`src/rtl/binary_down_counter_4_par_load_if.sv`:
```
// Load/count bus of the parallel-load down-counter.
// The master drives the load value and the controls; the slave returns the
// count value together with the borrow-out and zero flags.
interface binary_down_counter_4_par_load_if #(
    parameter int WIDTH = 4
);
    logic [WIDTH-1:0] IN;
    logic             Load;
    logic             Count;
    logic             Reload_En;
    logic [WIDTH-1:0] A;
    logic             BO;
    logic             Zero;

    modport master (
        output IN,
        output Load,
        output Count,
        output Reload_En,
        input  A,
        input  BO,
        input  Zero
    );

    modport slave (
        input  IN,
        input  Load,
        input  Count,
        input  Reload_En,
        output A,
        output BO,
        output Zero
    );
endinterface

```
`src/rtl/binary_down_counter_4_par_load.sv`:
```
// WIDTH-bit binary down-counter with parallel load, borrow-out and optional
// auto-reload on underflow. Load also captures the reload period R, so a
// single load is enough to turn the block into a free-running divider.
// BO of one stage can drive Count of the next stage to build wider counters.
module binary_down_counter_4_par_load #(
    parameter int WIDTH = 4
) (
    input  logic                                  CLK,
    input  logic                                  Clr,
    binary_down_counter_4_par_load_if.slave       bus
);

    localparam logic [WIDTH-1:0] ONE      = {{(WIDTH-1){1'b0}}, 1'b1};
    localparam logic [WIDTH-1:0] ALL_ONES = {WIDTH{1'b1}};

    logic [WIDTH-1:0] a_q;
    logic [WIDTH-1:0] a_d;
    logic [WIDTH-1:0] r_q;
    logic [WIDTH-1:0] r_d;
    logic             zero;
    logic             underflow;

    // Value taken by A when a count is requested at zero: the stored period
    // when auto-reload is selected, otherwise a plain modulo wrap to all-ones.
    function automatic logic [WIDTH-1:0] underflow_value(
        input logic             reload_en,
        input logic [WIDTH-1:0] period
    );
        return reload_en ? period : ALL_ONES;
    endfunction

    assign zero      = (a_q == '0);
    assign underflow = bus.Count & ~bus.Load & zero;

    // Next-state selection: load beats count; count either decrements or,
    // at zero, re-arms from R or wraps.
    always_comb begin
        a_d = a_q;
        r_d = r_q;
        if (bus.Load) begin
            a_d = bus.IN;
            r_d = bus.IN;
        end else if (bus.Count) begin
            if (zero) begin
                a_d = underflow_value(bus.Reload_En, r_q);
            end else begin
                a_d = a_q - ONE;
            end
        end
    end

    // Count and reload registers; Clr clears both without waiting for CLK.
    always_ff @(posedge CLK or negedge Clr) begin
        if (!Clr) begin
            a_q <= '0;
            r_q <= '0;
        end else begin
            a_q <= a_d;
            r_q <= r_d;
        end
    end

    assign bus.A    = a_q;
    assign bus.Zero = zero;
    assign bus.BO   = underflow;

endmodule

```
`src/flat_wrapper.sv`:
```
// flat-port wrapper written by rule: the top's interface ports become plain ports
module binary_down_counter_4_par_load_flat 
#(
    parameter int WIDTH = 4
)
  (CLK, Clr, bus_IN, bus_Load, bus_Count, bus_Reload_En, bus_A, bus_BO, bus_Zero);
  binary_down_counter_4_par_load_if #(.WIDTH(WIDTH)) bus_i ();
  input  logic CLK;
  input  logic Clr;
  input wire logic [$bits(bus_i.IN)-1:0] bus_IN;
  input wire logic [$bits(bus_i.Load)-1:0] bus_Load;
  input wire logic [$bits(bus_i.Count)-1:0] bus_Count;
  input wire logic [$bits(bus_i.Reload_En)-1:0] bus_Reload_En;
  output wire logic [$bits(bus_i.A)-1:0] bus_A;
  output wire logic [$bits(bus_i.BO)-1:0] bus_BO;
  output wire logic [$bits(bus_i.Zero)-1:0] bus_Zero;
  assign bus_i.IN = bus_IN;
  assign bus_i.Load = bus_Load;
  assign bus_i.Count = bus_Count;
  assign bus_i.Reload_En = bus_Reload_En;
  assign bus_A = bus_i.A;
  assign bus_BO = bus_i.BO;
  assign bus_Zero = bus_i.Zero;
  binary_down_counter_4_par_load #(.WIDTH(WIDTH)) u_core (.CLK(CLK), .Clr(Clr), .bus(bus_i));
endmodule
```
`config.mk`:
```
export PLATFORM = asap7
export DESIGN_NAME = binary_down_counter_4_par_load_flat
export DESIGN_NICKNAME = d
export VERILOG_FILES = /design/src/rtl/binary_down_counter_4_par_load_if.sv /design/src/rtl/binary_down_counter_4_par_load.sv /design/src/flat_wrapper.sv
export SDC_FILE = /design/constraint.sdc
export NUM_CORES = 1
export LEC_CHECK = 0
export CORE_AREA = 1 1 5.1 5.3
export CORNER = TC
export CTS_BUF_LIST = BUFx16f_ASAP7_75t_R
export CTS_CLUSTER_DIAMETER = 25
export DETAILED_ROUTE_END_ITERATION = 8
export DIE_AREA = 0 0 6.1 6.3
export DONT_BUFFER_PORTS = 1
export SLEW_MARGIN = 25
export SYNTH_ARGS = -nofsm -noshare
export SYNTH_HDL_FRONTEND = slang
export SYNTH_SLANG_ARGS = --single-unit
```
`constraint.sdc`:
```
# times in ps, capacitances in fF
create_clock -name CLK -period 175 [get_ports CLK]
set_input_delay 26.25 -clock CLK [delete_from_list [all_inputs] [get_ports CLK]]
set_output_delay 26.25 -clock CLK [all_outputs]
set_load 2 [all_outputs]
```
# After elaboration in Yosys (flattened, before gate mapping)
# Cells that the tools add are included.
[word_totals]
reg_bits = 8
in_bits = 9
output_inout_bits = 6
elab_cells = 12
[classes]
addsub = 1
n_mux = 4
n_bitwise = 3
reduce_logical = 2
[op_table]
columns = ["op", "n"]
rows = [
  ["$mux 4", 4],
  ["$logic_not 4->1", 1],
  ["$sub 4x1->4 const B", 1],
  ["$and 1x1->1", 2],
  ["$reduce_bool 2->1", 1],
  ["$not 1->1", 1],
]

# Logic depth before layout (Yosys ltp)
# Gate-level depths: netlist of the first run.
[depth]
word_depth = 4
depth_mapped = 4
depth_no_buf = 3

# Least setup slack after synthesis of the first run
# OpenSTA, ideal clock, no wires.
[synth_path]
kind = "register to output"
start = "reg u_core.a_q[0], in the netlist u_core.bus.A[0]"
end = "out bus_BO"
arrival_ps = 158.2
t_required_ps = 148.8
path_slack_ps = -9.4
stages_incl_launch_ff = 4
cell_sequence = "DFFASRHQNx1 AND3x4 AND2x4 AND3x1"
[synth_via]
elab_chain_len = 2
[synth_rtl]
columns = ["item", "line", "text"]
rows = [
  ["start: declaration", "binary_down_counter_4_par_load.sv:16", "logic [WIDTH-1:0] a_q;"],
  ["start signal: assignment", "binary_down_counter_4_par_load.sv:55", "a_q <= '0;"],
  ["start signal: assignment", "binary_down_counter_4_par_load.sv:58", "a_q <= a_d;"],
  ["$logic_not 4->1", "binary_down_counter_4_par_load.sv:32", "assign zero = (a_q == '0);"],
  ["net bus_Zero", "flat_wrapper.sv:16", "output wire logic [$bits(bus_i.Zero)-1:0] bus_Zero;"],
  ["$and 1x1->1", "binary_down_counter_4_par_load.sv:33", "assign underflow = bus.Count & ~bus.Load & zero;"],
  ["end: declaration", "flat_wrapper.sv:15", "output wire logic [$bits(bus_i.BO)-1:0] bus_BO;"],
]
# The timed path passes the listed nets, and every way through them passes these cells.

# Final worst setup path of the first run
[layout_path]
start = "reg u_core.a_q[0], in the netlist u_core.bus.A[0]"
end = "out bus_BO"
[layout_via]
elab_chain_len = 2
[layout_rtl]
columns = ["item", "line"]
rows = [
  ["$logic_not 4->1", "binary_down_counter_4_par_load.sv:32"],
  ["$and 1x1->1", "binary_down_counter_4_par_load.sv:33"],
]
# No other way between the ends.

==> results of run 1 <==
==> cell families after synthesis <==
kind of cell,count (synthesis),synth area share (%)
compound gates,12,20.6
buf+inv,12,9.98
flops,8,43.2
other cells,1,0.624
simple gates,16,25.6
==> sequential cells by signal, indices dropped and copies added (netlist names) <==
signal        count
u_core.bus.A      4
u_core.r_q        4
==> cells in the final DEF, fill, tap and decap left out, types with 2 or more instances in the layout <==
master and instances:
AND3x4_ASAP7_75t_R 2, AND4x1_ASAP7_75t_R 3, AO21x1_ASAP7_75t_R 3, AOI21x1_ASAP7_75t_R 2
BUFx16f_ASAP7_75t_R 3, BUFx2_ASAP7_75t_R 7, BUFx3_ASAP7_75t_R 7, BUFx6f_ASAP7_75t_R 3
DFFASRHQNx1_ASAP7_75t_R 8, INVx1_ASAP7_75t_R 7, NAND2x1_ASAP7_75t_R 2, NAND3x1_ASAP7_75t_R 2
NOR2x1_ASAP7_75t_R 3, OA21x2_ASAP7_75t_R 3, TIEHIx1_ASAP7_75t_R 8
==> metal layers <==
| metal | part of all wire (%) | wire, um |
|---|---|---|
| M7 | 0 | 0 |
| M6 | 0 | 0 |
| M5 | 5.4 | 8 |
| M4 | 11 | 17 |
| M3 | 44 | 66 |
| M2 | 38 | 56 |
==> power by group through the flow <==
stage | Combinational (mW) | Sequential, mW | Clock (mW)
6_report | 0.0440 | 0.0560 | 0.147
5_1_grt | 0.0459 | 0.0562 | 0.150
4_1_cts | 0.0433 | 0.0560 | 0.147
3_5_place_dp | 0.0303 | 0.0576 | 0
3_3_place_gp | 0.0302 | 0.0576 | 0
2_1_floorplan | 0.0264 | 0.0574 | 0
==> metrics by stage <==
stage,worst slack [ps],power [mW]
after floorplan,-8.60,0.0838
after global placement,-8.23,0.0878
after detailed placement,-9.30,0.0879
after CTS,-32.2,0.247
after global routing,-35.1,0.252
final,-31.4,0.247
==> worst paths after layout <==
| kind | start | end | slack (ps) | cells past startpoint |
|---|---|---|---|---|
| worst min register to register | u_core.r_q[1] | u_core.r_q[1] | 73 | 2 |
| worst min-delay path | bus_Load | u_core.r_q[3] | 0.9 | 1 |
| worst max-delay path | u_core.bus.A[0] | bus_BO | -31 | 3 |
| max in group asynchronous | Clr | u_core.r_q[1] | 157 | 2 |
| worst max register to register | u_core.bus.A[0] | u_core.bus.A[3] | -20 | 4 |
| min in group asynchronous | Clr | u_core.r_q[0] | 7 | 2 |
==> final cells by class <==
class	instances	area share (%)
multi-input combinational	28	31.7
timing repair buffer	17	14.7
tap	30	8.26
sequential	8	28.7
clock buffer	3	9.09
inverter	9	4.27
tie	8	3.31
==> timing repair <==
item,4_1_cts,5_1_grt
setup buffers,4,1
hold buffers,6,1
pin swaps,3,1
resized for setup,7,1
endpoints found under the setup margin,5,8
endpoints found under the hold margin,12,1
==> impl_metrics.ini, run 1 <==
[outcome]
outcome = finished with violations
failing_checks = negative setup slack

[power_and_ir_drop]
power_switching_share_pct = 21.6
power_per_cell_area_mw_per_mm2 = 23300
ir_worst_vdd_uv = 6810
p_comb_share_pct = 17.9
power.clock.fraction_pct = 59.4
p_int_mw = 0.193
p_sw_mw = 0.0532
seq_power_share_pct = 22.7
cellLeakagePower_nw = 7.95

[timing]
setup_ws_ps = -31.4
skew_ps = 0.990
post_layout_minimum_cycle_time_ps = 206
timing_limited_maximum_frequency_ghz = 4.85
setup_total_negative_slack_ps = -114
setup_viol_count_final = 8
grt_setup_unrepaired = yes
drv_slew = 0
timing.final.crit_share_pct = 118
max_slew_margin_pct = 82.2
hold-worst-slack_ps = 0.939
final_hold_violating_endpoints = 0
tightestPinTransition_ps = 57.1

[clocking]
tritoncts.num_buffers = 3
ctsHtreeMaxLevel = 1
tritoncts = done
clock_latency_ps = 35
ctsLongestPathBuffers = 2
cts_root_buffer = BUFx16f_ASAP7_75t_R
path_clk_slew_ps = 7
clkSinkCount = 8

[logic_synthesis]
synth_top_cells_by_count = INVx1_ASAP7_75t_R (9), DFFASRHQNx1_ASAP7_75t_R (8)
ys_ff_latch = 8
ys_async_sr_fraction_pct = 100
dominant_register_cell_in_the_synthesized_netlist = DFFASRHQNx1_ASAP7_75t_R
synth_top_area_share_pct = 43.2
synth.yosys.warnings = 1
post_synth_instance_area_um2 = 7.01
netlist_instances = 49
synth.most_common_cell = INVx1_ASAP7_75t_R
synth.avg_cell_area_um2 = 0.143
synthDominantAreaCellType = DFFASRHQNx1_ASAP7_75t_R
netlist-cell-type-count = 22
synth_sequential_area_ratio_pct = 43.2
netlist_top_cells_area = DFFASRHQNx1_ASAP7_75t_R (43%), INVx1_ASAP7_75t_R (5.6%), NAND3x1_ASAP7_75t_R (4.6%)

[setup_path]
worstPathCellList = AND3x4, AND2x4, AND3x4
cp_max_fo = 3
critPathMostFrequentCell = AND3x4_ASAP7_75t_R
critPathCaptureType = output pin
slowest_delay_ps = 67
worst_path_dominant_cell_family = simple AND/OR/NAND/NOR gates
worstPathBufferInverterCount = 0
worstSetupStartpointType = register
arrival_time_of_the_worst_setup_path_ps = 180
critical-path-slowest-cell = DFFASRHQNx1_ASAP7_75t_R
path_class = reg2out
required_ps = 149

[cells_and_area]
finish.cell_count_without_fillers = 103
final_cell_area_um2 = 10.6
n_antenna_cell = 0
ff_latch_area_um2 = 3.03
multi_input_area_um2 = 3.35
final_util_pct = 64.5
final_layout_size_suffix_gt1_share_pct = 43.8
area_growth_syn_to_layout_pct = 50.9
finish.net_count = 84
nFillCells = 86

[placed_design]
placedInstanceArea_um2 = 8.41
numPortBuffers = 0
place.gp.congestion = 0.499
numPlacedInstances = 89
hpwlAfterDp_um = 100

[global_routing]
grt_first_pass_wirelength_um = 235
top_usage_layer = M2
grt_start_max_net_pins = 9
m2_global_route_usage_pct = 10.3
groute.layer.m3.usage_pct = 8.95
first_global_vias = 538
grt_usage_pct = 5.21
remaining_overflow_grt = 0
grt.m4_usage_pct = 3.44

[min_path]
hold_path_class = in2reg

[route]
drt_wl_total_um = 149
via_count = 538
drt-wirelength-per-cell_um = 1.45
drc = 0
avgViaCountPerCell = 5.22
antenna_left = 0
drt_initial_violations = 8
drt-pass1-iter-count = 2

[flow_run]
timing.max_cap.violations = 0

[floorplanning]
floorplan.rows = 15
placeableCoreArea_um2 = 16.4
die_h_um = 6.30
boundaryPins = 15
die-width_um = 6.10
dieArea_um2 = 38.4
initial_utilization_pct = 42.8
(Power assumes the default switching activity.)
==> run 2: changes to the inputs <==
--- a/config.mk
+++ b/config.mk
@@ -12,6 +12,7 @@
 export DETAILED_ROUTE_END_ITERATION = 8
 export DIE_AREA = 0 0 6.1 6.3
 export DONT_BUFFER_PORTS = 1
+export SKIP_CTS_REPAIR_TIMING = 1
 export SLEW_MARGIN = 25
 export SYNTH_ARGS = -nofsm -noshare
 export SYNTH_HDL_FRONTEND = slang
==> run 2 against run 1 <==
The flow still finishes with violations (negative setup slack). Cell count unchanged. Sequential cell count unchanged. Design area down 1.8%. Clock power about the same. Non-clock buffer count did not move. Setup slack lost 6.9 ps. Utilization shrank 1.2 points. Total power shrank 0.79%. First-iteration DRC count is the same. Critical endpoint unchanged. Largest cell class unchanged.
==> impl_metrics.ini, run 2 (same netlist as run 1, synthesis figures left out) <==
[global_routing]
grt_usage_pct = 4.65
grt_first_pass_wirelength_um = 208
grt_start_max_net_pins = 12
first_global_vias = 473
remaining_overflow_grt = 0

[route]
via_count = 536
drt_initial_violations = 8
dr.max_layer_used = M5
m2Wirelength_um = 56
antenna_left = 0
avgViaCountPerCell = 5.20
drt-wirelength-per-cell_um = 1.36
drc = 0
m4RoutedLength_um = 17
m3RoutedLength_um = 58
drt_wl_total_um = 140
drt-pass1-iter-count = 2

[flow_run]
timing.max_cap.violations = 0

[floorplanning]
die-width_um = 6.10
dieArea_um2 = 38.4
die_h_um = 6.30
placeableCoreArea_um2 = 16.4
boundaryPins = 15
floorplan.rows = 15
initial_utilization_pct = 42.8

[cells_and_area]
final_cell_mix = BUFx3_ASAP7_75t_R (9), INVx1_ASAP7_75t_R (8), DFFASRHQNx1_ASAP7_75t_R (8), TIEHIx1_ASAP7_75t_R (8), BUFx2_ASAP7_75t_R (6)
finish.cell_count_without_fillers = 103
area_growth_syn_to_layout_pct = 48.2
layout_commonest_cell = BUFx3_ASAP7_75t_R
nFillCells = 90
n_antenna_cell = 0
finish.net_count = 84
final_layout_size_suffix_gt1_share_pct = 42.5
final_cell_area_um2 = 10.4

[outcome]
outcome = finished with violations
failing_checks = negative setup slack

[setup_path]
worstPathCellList = AND3x4, AND2x4, AND3x2
crit_start = u_core.bus.A[2]
critPathCaptureType = output pin
required_ps = 149
slowest_delay_ps = 66
cp_max_fo = 4
worstSetupStartpointType = register
arrival_time_of_the_worst_setup_path_ps = 187
worst_path_dominant_cell_family = simple AND/OR/NAND/NOR gates
path_class = reg2out
worstPathBufferInverterCount = 0
reg2reg_from = u_core.bus.A[2]
critical-path-slowest-cell = DFFASRHQNx1_ASAP7_75t_R

[placed_design]
detailedPlace.worstSlack_ps = -9.30
hpwlAfterDp_um = 100
place.gp.congestion = 0.499
placedInstanceArea_um2 = 8.41
numPlacedInstances = 89
numPortBuffers = 0

[timing]
post_layout_minimum_cycle_time_ps = 213
setup_ws_ps = -38.3
tightestPinTransition_ps = 50.3
setup_viol_count_final = 7
timing.final.crit_share_pct = 122
timing_limited_maximum_frequency_ghz = 4.69
max_slew_margin_pct = 84.3
drv_slew = 0
final_hold_violating_endpoints = 0
skew_ps = 0.920
grt_setup_unrepaired = yes

[clocking]
path_clk_slew_ps = 7
ctsHtreeMaxLevel = 1
tritoncts.num_buffers = 3
clock_latency_ps = 34
clkSinkCount = 8
tritoncts = done
ctsLongestPathBuffers = 2
cts_root_buffer = BUFx16f_ASAP7_75t_R

[power_and_ir_drop]
power_per_cell_area_mw_per_mm2 = 23500
ir_worst_vdd_uv = 6770
cellLeakagePower_nw = 7.67

[min_path]
hold_path_class = in2reg
start_point_of_the_worst_hold_path = bus_Load
[run 2: path summary, 6_finish.rpt]
path | to | slack (ps) | cells after the start
max | bus_BO | -38 | 3
max reg2reg | u_core.bus.A[3] | -21 | 4
max in group asynchronous | u_core.r_q[1] | 157 | 2
min reg2reg | u_core.r_q[1] | 71 | 2
min | u_core.r_q[3] | 1 | 1
min in group asynchronous | u_core.r_q[0] | 6 | 2
[run 2: report_power, final]
part           leakage, nW  internal, mW  switching, mW
clock network         1.53         0.118         0.0283
registers             1.45        0.0514        0.00526
logic                 4.69        0.0233         0.0183
[run 2: metrics by stage]
step | util, % | hold WS [ps] | setup TNS [ps] | power [mW]
2_1_floorplan | - | 5.09 | -18.5 | 0.0838
3_3_place_gp | 51.3 | 5.25 | -13.3 | 0.0878
3_5_place_dp | 51.3 | 5.26 | -15.7 | 0.0879
4_1_cts | 57.2 | -31.3 | -100 | 0.235
5_1_grt | 63.4 | 0.810 | -148 | 0.251
6_report | 63.4 | 1.35 | -120 | 0.245
[run 2: area by class of cell]
class                           count  area (um2)  share of cell area (%)
Timing Repair Buffer               17        1.52                    14.6
Sequential cell                     8        3.03                    29.2
Inverter                            9       0.408                    3.93
Tie cell                            8       0.350                    3.37
Tap cell                           30       0.875                    8.42
Multi-Input combinational cell     28        3.25                    31.3
Clock buffer                        3       0.962                    9.26
[run 2: routing by layer]
| metal | track usage (%) | vias to the layer above |
|---|---|---|
| M7 | 0 | - |
| M6 | 0 | 0 |
| M5 | 3.16 | 0 |
| M4 | 3.90 | 10 |
| M3 | 7.40 | 32 |
| M2 | 9.02 | 289 |
| M1 | - | 205 |
==> run 3: changes to the inputs <==
--- a/config.mk
+++ b/config.mk
@@ -12,6 +12,8 @@
 export DETAILED_ROUTE_END_ITERATION = 8
 export DIE_AREA = 0 0 6.1 6.3
 export DONT_BUFFER_PORTS = 1
+export PLACE_DENSITY_LB_ADDON = 0.3
+export SETUP_SLACK_MARGIN = 20.0
 export SKIP_CTS_REPAIR_TIMING = 1
 export SLEW_MARGIN = 25
 export SYNTH_ARGS = -nofsm -noshare
==> run 3 against run 2 <==
The run still ends with negative setup slack unresolved. Wire length up 3.6%. Sequential share of layout area down 0.64 points. Critical endpoint unchanged. Total power up 1.4%. Critical path type unchanged. Via count down 0.93%. Highest routed layer unchanged. Combinational power up 7.9%.
==> impl_metrics.ini, run 3 (same netlist as run 1, synthesis figures left out) <==
[outcome]
outcome = finished with violations
failing_checks = negative setup slack

[timing]
grt_setup_unrepaired = yes
setup_ws_ps = -35.0
skew_ps = 1.12
final_hold_violating_endpoints = 0
drv_slew = 0
timing.final.crit_share_pct = 120
setup_total_negative_slack_ps = -122
tightestPinTransition_ps = 53.9
max_slew_margin_pct = 83.2
setup_viol_count_final = 9
timing_limited_maximum_frequency_ghz = 4.76
post_layout_minimum_cycle_time_ps = 210
hold-worst-slack_ps = 2.64

[floorplanning]
dieArea_um2 = 38.4
die-width_um = 6.10
initial_utilization_pct = 42.8
boundaryPins = 15
placeableCoreArea_um2 = 16.4
floorplan.rows = 15
die_h_um = 6.30

[min_path]
timing.hold.worst_path_depth = 1
start_point_of_the_worst_hold_path = bus_Load
hold_path_class = in2reg
hold-path-endpoint = u_core.bus.A[3]

[route]
drt-pass1-iter-count = 2
m2Wirelength_um = 53
drt_wl_total_um = 145
m4RoutedLength_um = 15
drt_initial_violations = 1
dr.max_layer_used = M5
m3RoutedLength_um = 66
drt-wirelength-per-cell_um = 1.39
antenna_left = 0
drc = 0
via_count = 531
avgViaCountPerCell = 5.11

[setup_path]
worstPathBufferInverterCount = 0
crit-reg2reg-capture = u_core.bus.A[2]
required_ps = 149
arrival_time_of_the_worst_setup_path_ps = 184
critPathCaptureType = output pin
reg2reg_depth = 4
reg2reg_from = u_core.bus.A[0]
worstSetupStartpointType = register
worstPathCellList = AND3x4, AND2x4, AND3x4
worst_path_dominant_cell_family = simple AND/OR/NAND/NOR gates
path_class = reg2out
cp_max_fo = 3
critPathMostFrequentCell = AND3x4_ASAP7_75t_R
slowest_delay_ps = 67
setup.reg_to_reg.worst_slack_ps = -15
critical-path-slowest-cell = DFFASRHQNx1_ASAP7_75t_R

[placed_design]
detailedPlace.worstSlack_ps = -11.8
place.gp.congestion = 0.496
numPlacedInstances = 89
hpwlAfterDp_um = 101
numPortBuffers = 0
placedInstanceArea_um2 = 8.41

[cells_and_area]
layout_commonest_cell = BUFx3_ASAP7_75t_R
final_util_pct = 64.8
final_cell_area_um2 = 10.6
final_layout_size_suffix_gt1_share_pct = 47.3
final_cell_mix = BUFx3_ASAP7_75t_R (11), DFFASRHQNx1_ASAP7_75t_R (8), TIEHIx1_ASAP7_75t_R (8)
area_growth_syn_to_layout_pct = 51.6
finish.net_count = 85
finish.cell_count_without_fillers = 104
nFillCells = 82
n_antenna_cell = 0

[power_and_ir_drop]
power_per_cell_area_mw_per_mm2 = 23300
fin_total_pwr_mw = 0.248
ir_worst_vdd_uv = 7410
cellLeakagePower_nw = 7.99

[global_routing]
first_global_vias = 488
remaining_overflow_grt = 0
grt_start_max_net_pins = 12
grt_usage_pct = 4.90
grt_first_pass_wirelength_um = 215

[clocking]
tritoncts = done
cts_root_buffer = BUFx16f_ASAP7_75t_R
clock_latency_ps = 35
path_clk_slew_ps = 7
tritoncts.num_buffers = 3
ctsLongestPathBuffers = 2
clkSinkCount = 8
ctsHtreeMaxLevel = 1

[flow_run]
timing.max_cap.violations = 0
-- run 3: cell types whose count changed in the layout (fill, tap and decap cells not counted), sizes merged --
cell,change
BUF,+1
-- run 3: final cells by class --
class / count / area, um2 / area share, %
clock buffers: 3 / 0.962 / 9.05
inverters: 9 / 0.510 / 4.80
multi-input cells: 28 / 3.35 / 31.6
flip-flops and latches: 8 / 3.03 / 28.5
well taps: 30 / 0.875 / 8.23
tie cells: 8 / 0.350 / 3.29
repair buffers: 18 / 1.55 / 14.5
-- run 3: where the power goes --
group | leakage [nW] | internal, mW | switching, mW
Sequential | 1.45 | 0.0514 | 0.00491
Clock | 1.53 | 0.118 | 0.0287
Combinational | 5.01 | 0.0244 | 0.0205
-- run 3: worst max path at each step --
| stage | startpoint | to | cells past startpoint |
|---|---|---|---|
| finish | u_core.bus.A[1] | bus_BO | 3 |
| global route | u_core.bus.A[0] | bus_BO | 3 |
| CTS | u_core.bus.A[2] | bus_BO | 3 |
| detailed placement | u_core.bus.A[2] | u_core.bus.A[3] | 3 |
| global placement | u_core.bus.A[2] | u_core.bus.A[3] | 3 |
| floorplan | u_core.bus.A[1] | bus_BO | 3 |
-- run 3: routing by layer --
layer | vias to the layer above | track usage (%)
M7 | - | 0
M6 | 0 | 0
M5 | 0 | 4.68
M3 | 29 | 7.40
M4 | 13 | 3.90
M1 | 207 | -
M2 | 282 | 8.97
-- run 3: worst reg2reg max path, stage delays in order (launching register included) --
cell and delay, ps:
DFFASRHQNx1_ASAP7_75t_R 66, AND3x4_ASAP7_75t_R 35, BUFx3_ASAP7_75t_R 19, AND4x1_ASAP7_75t_R 29
AO221x2_ASAP7_75t_R 23
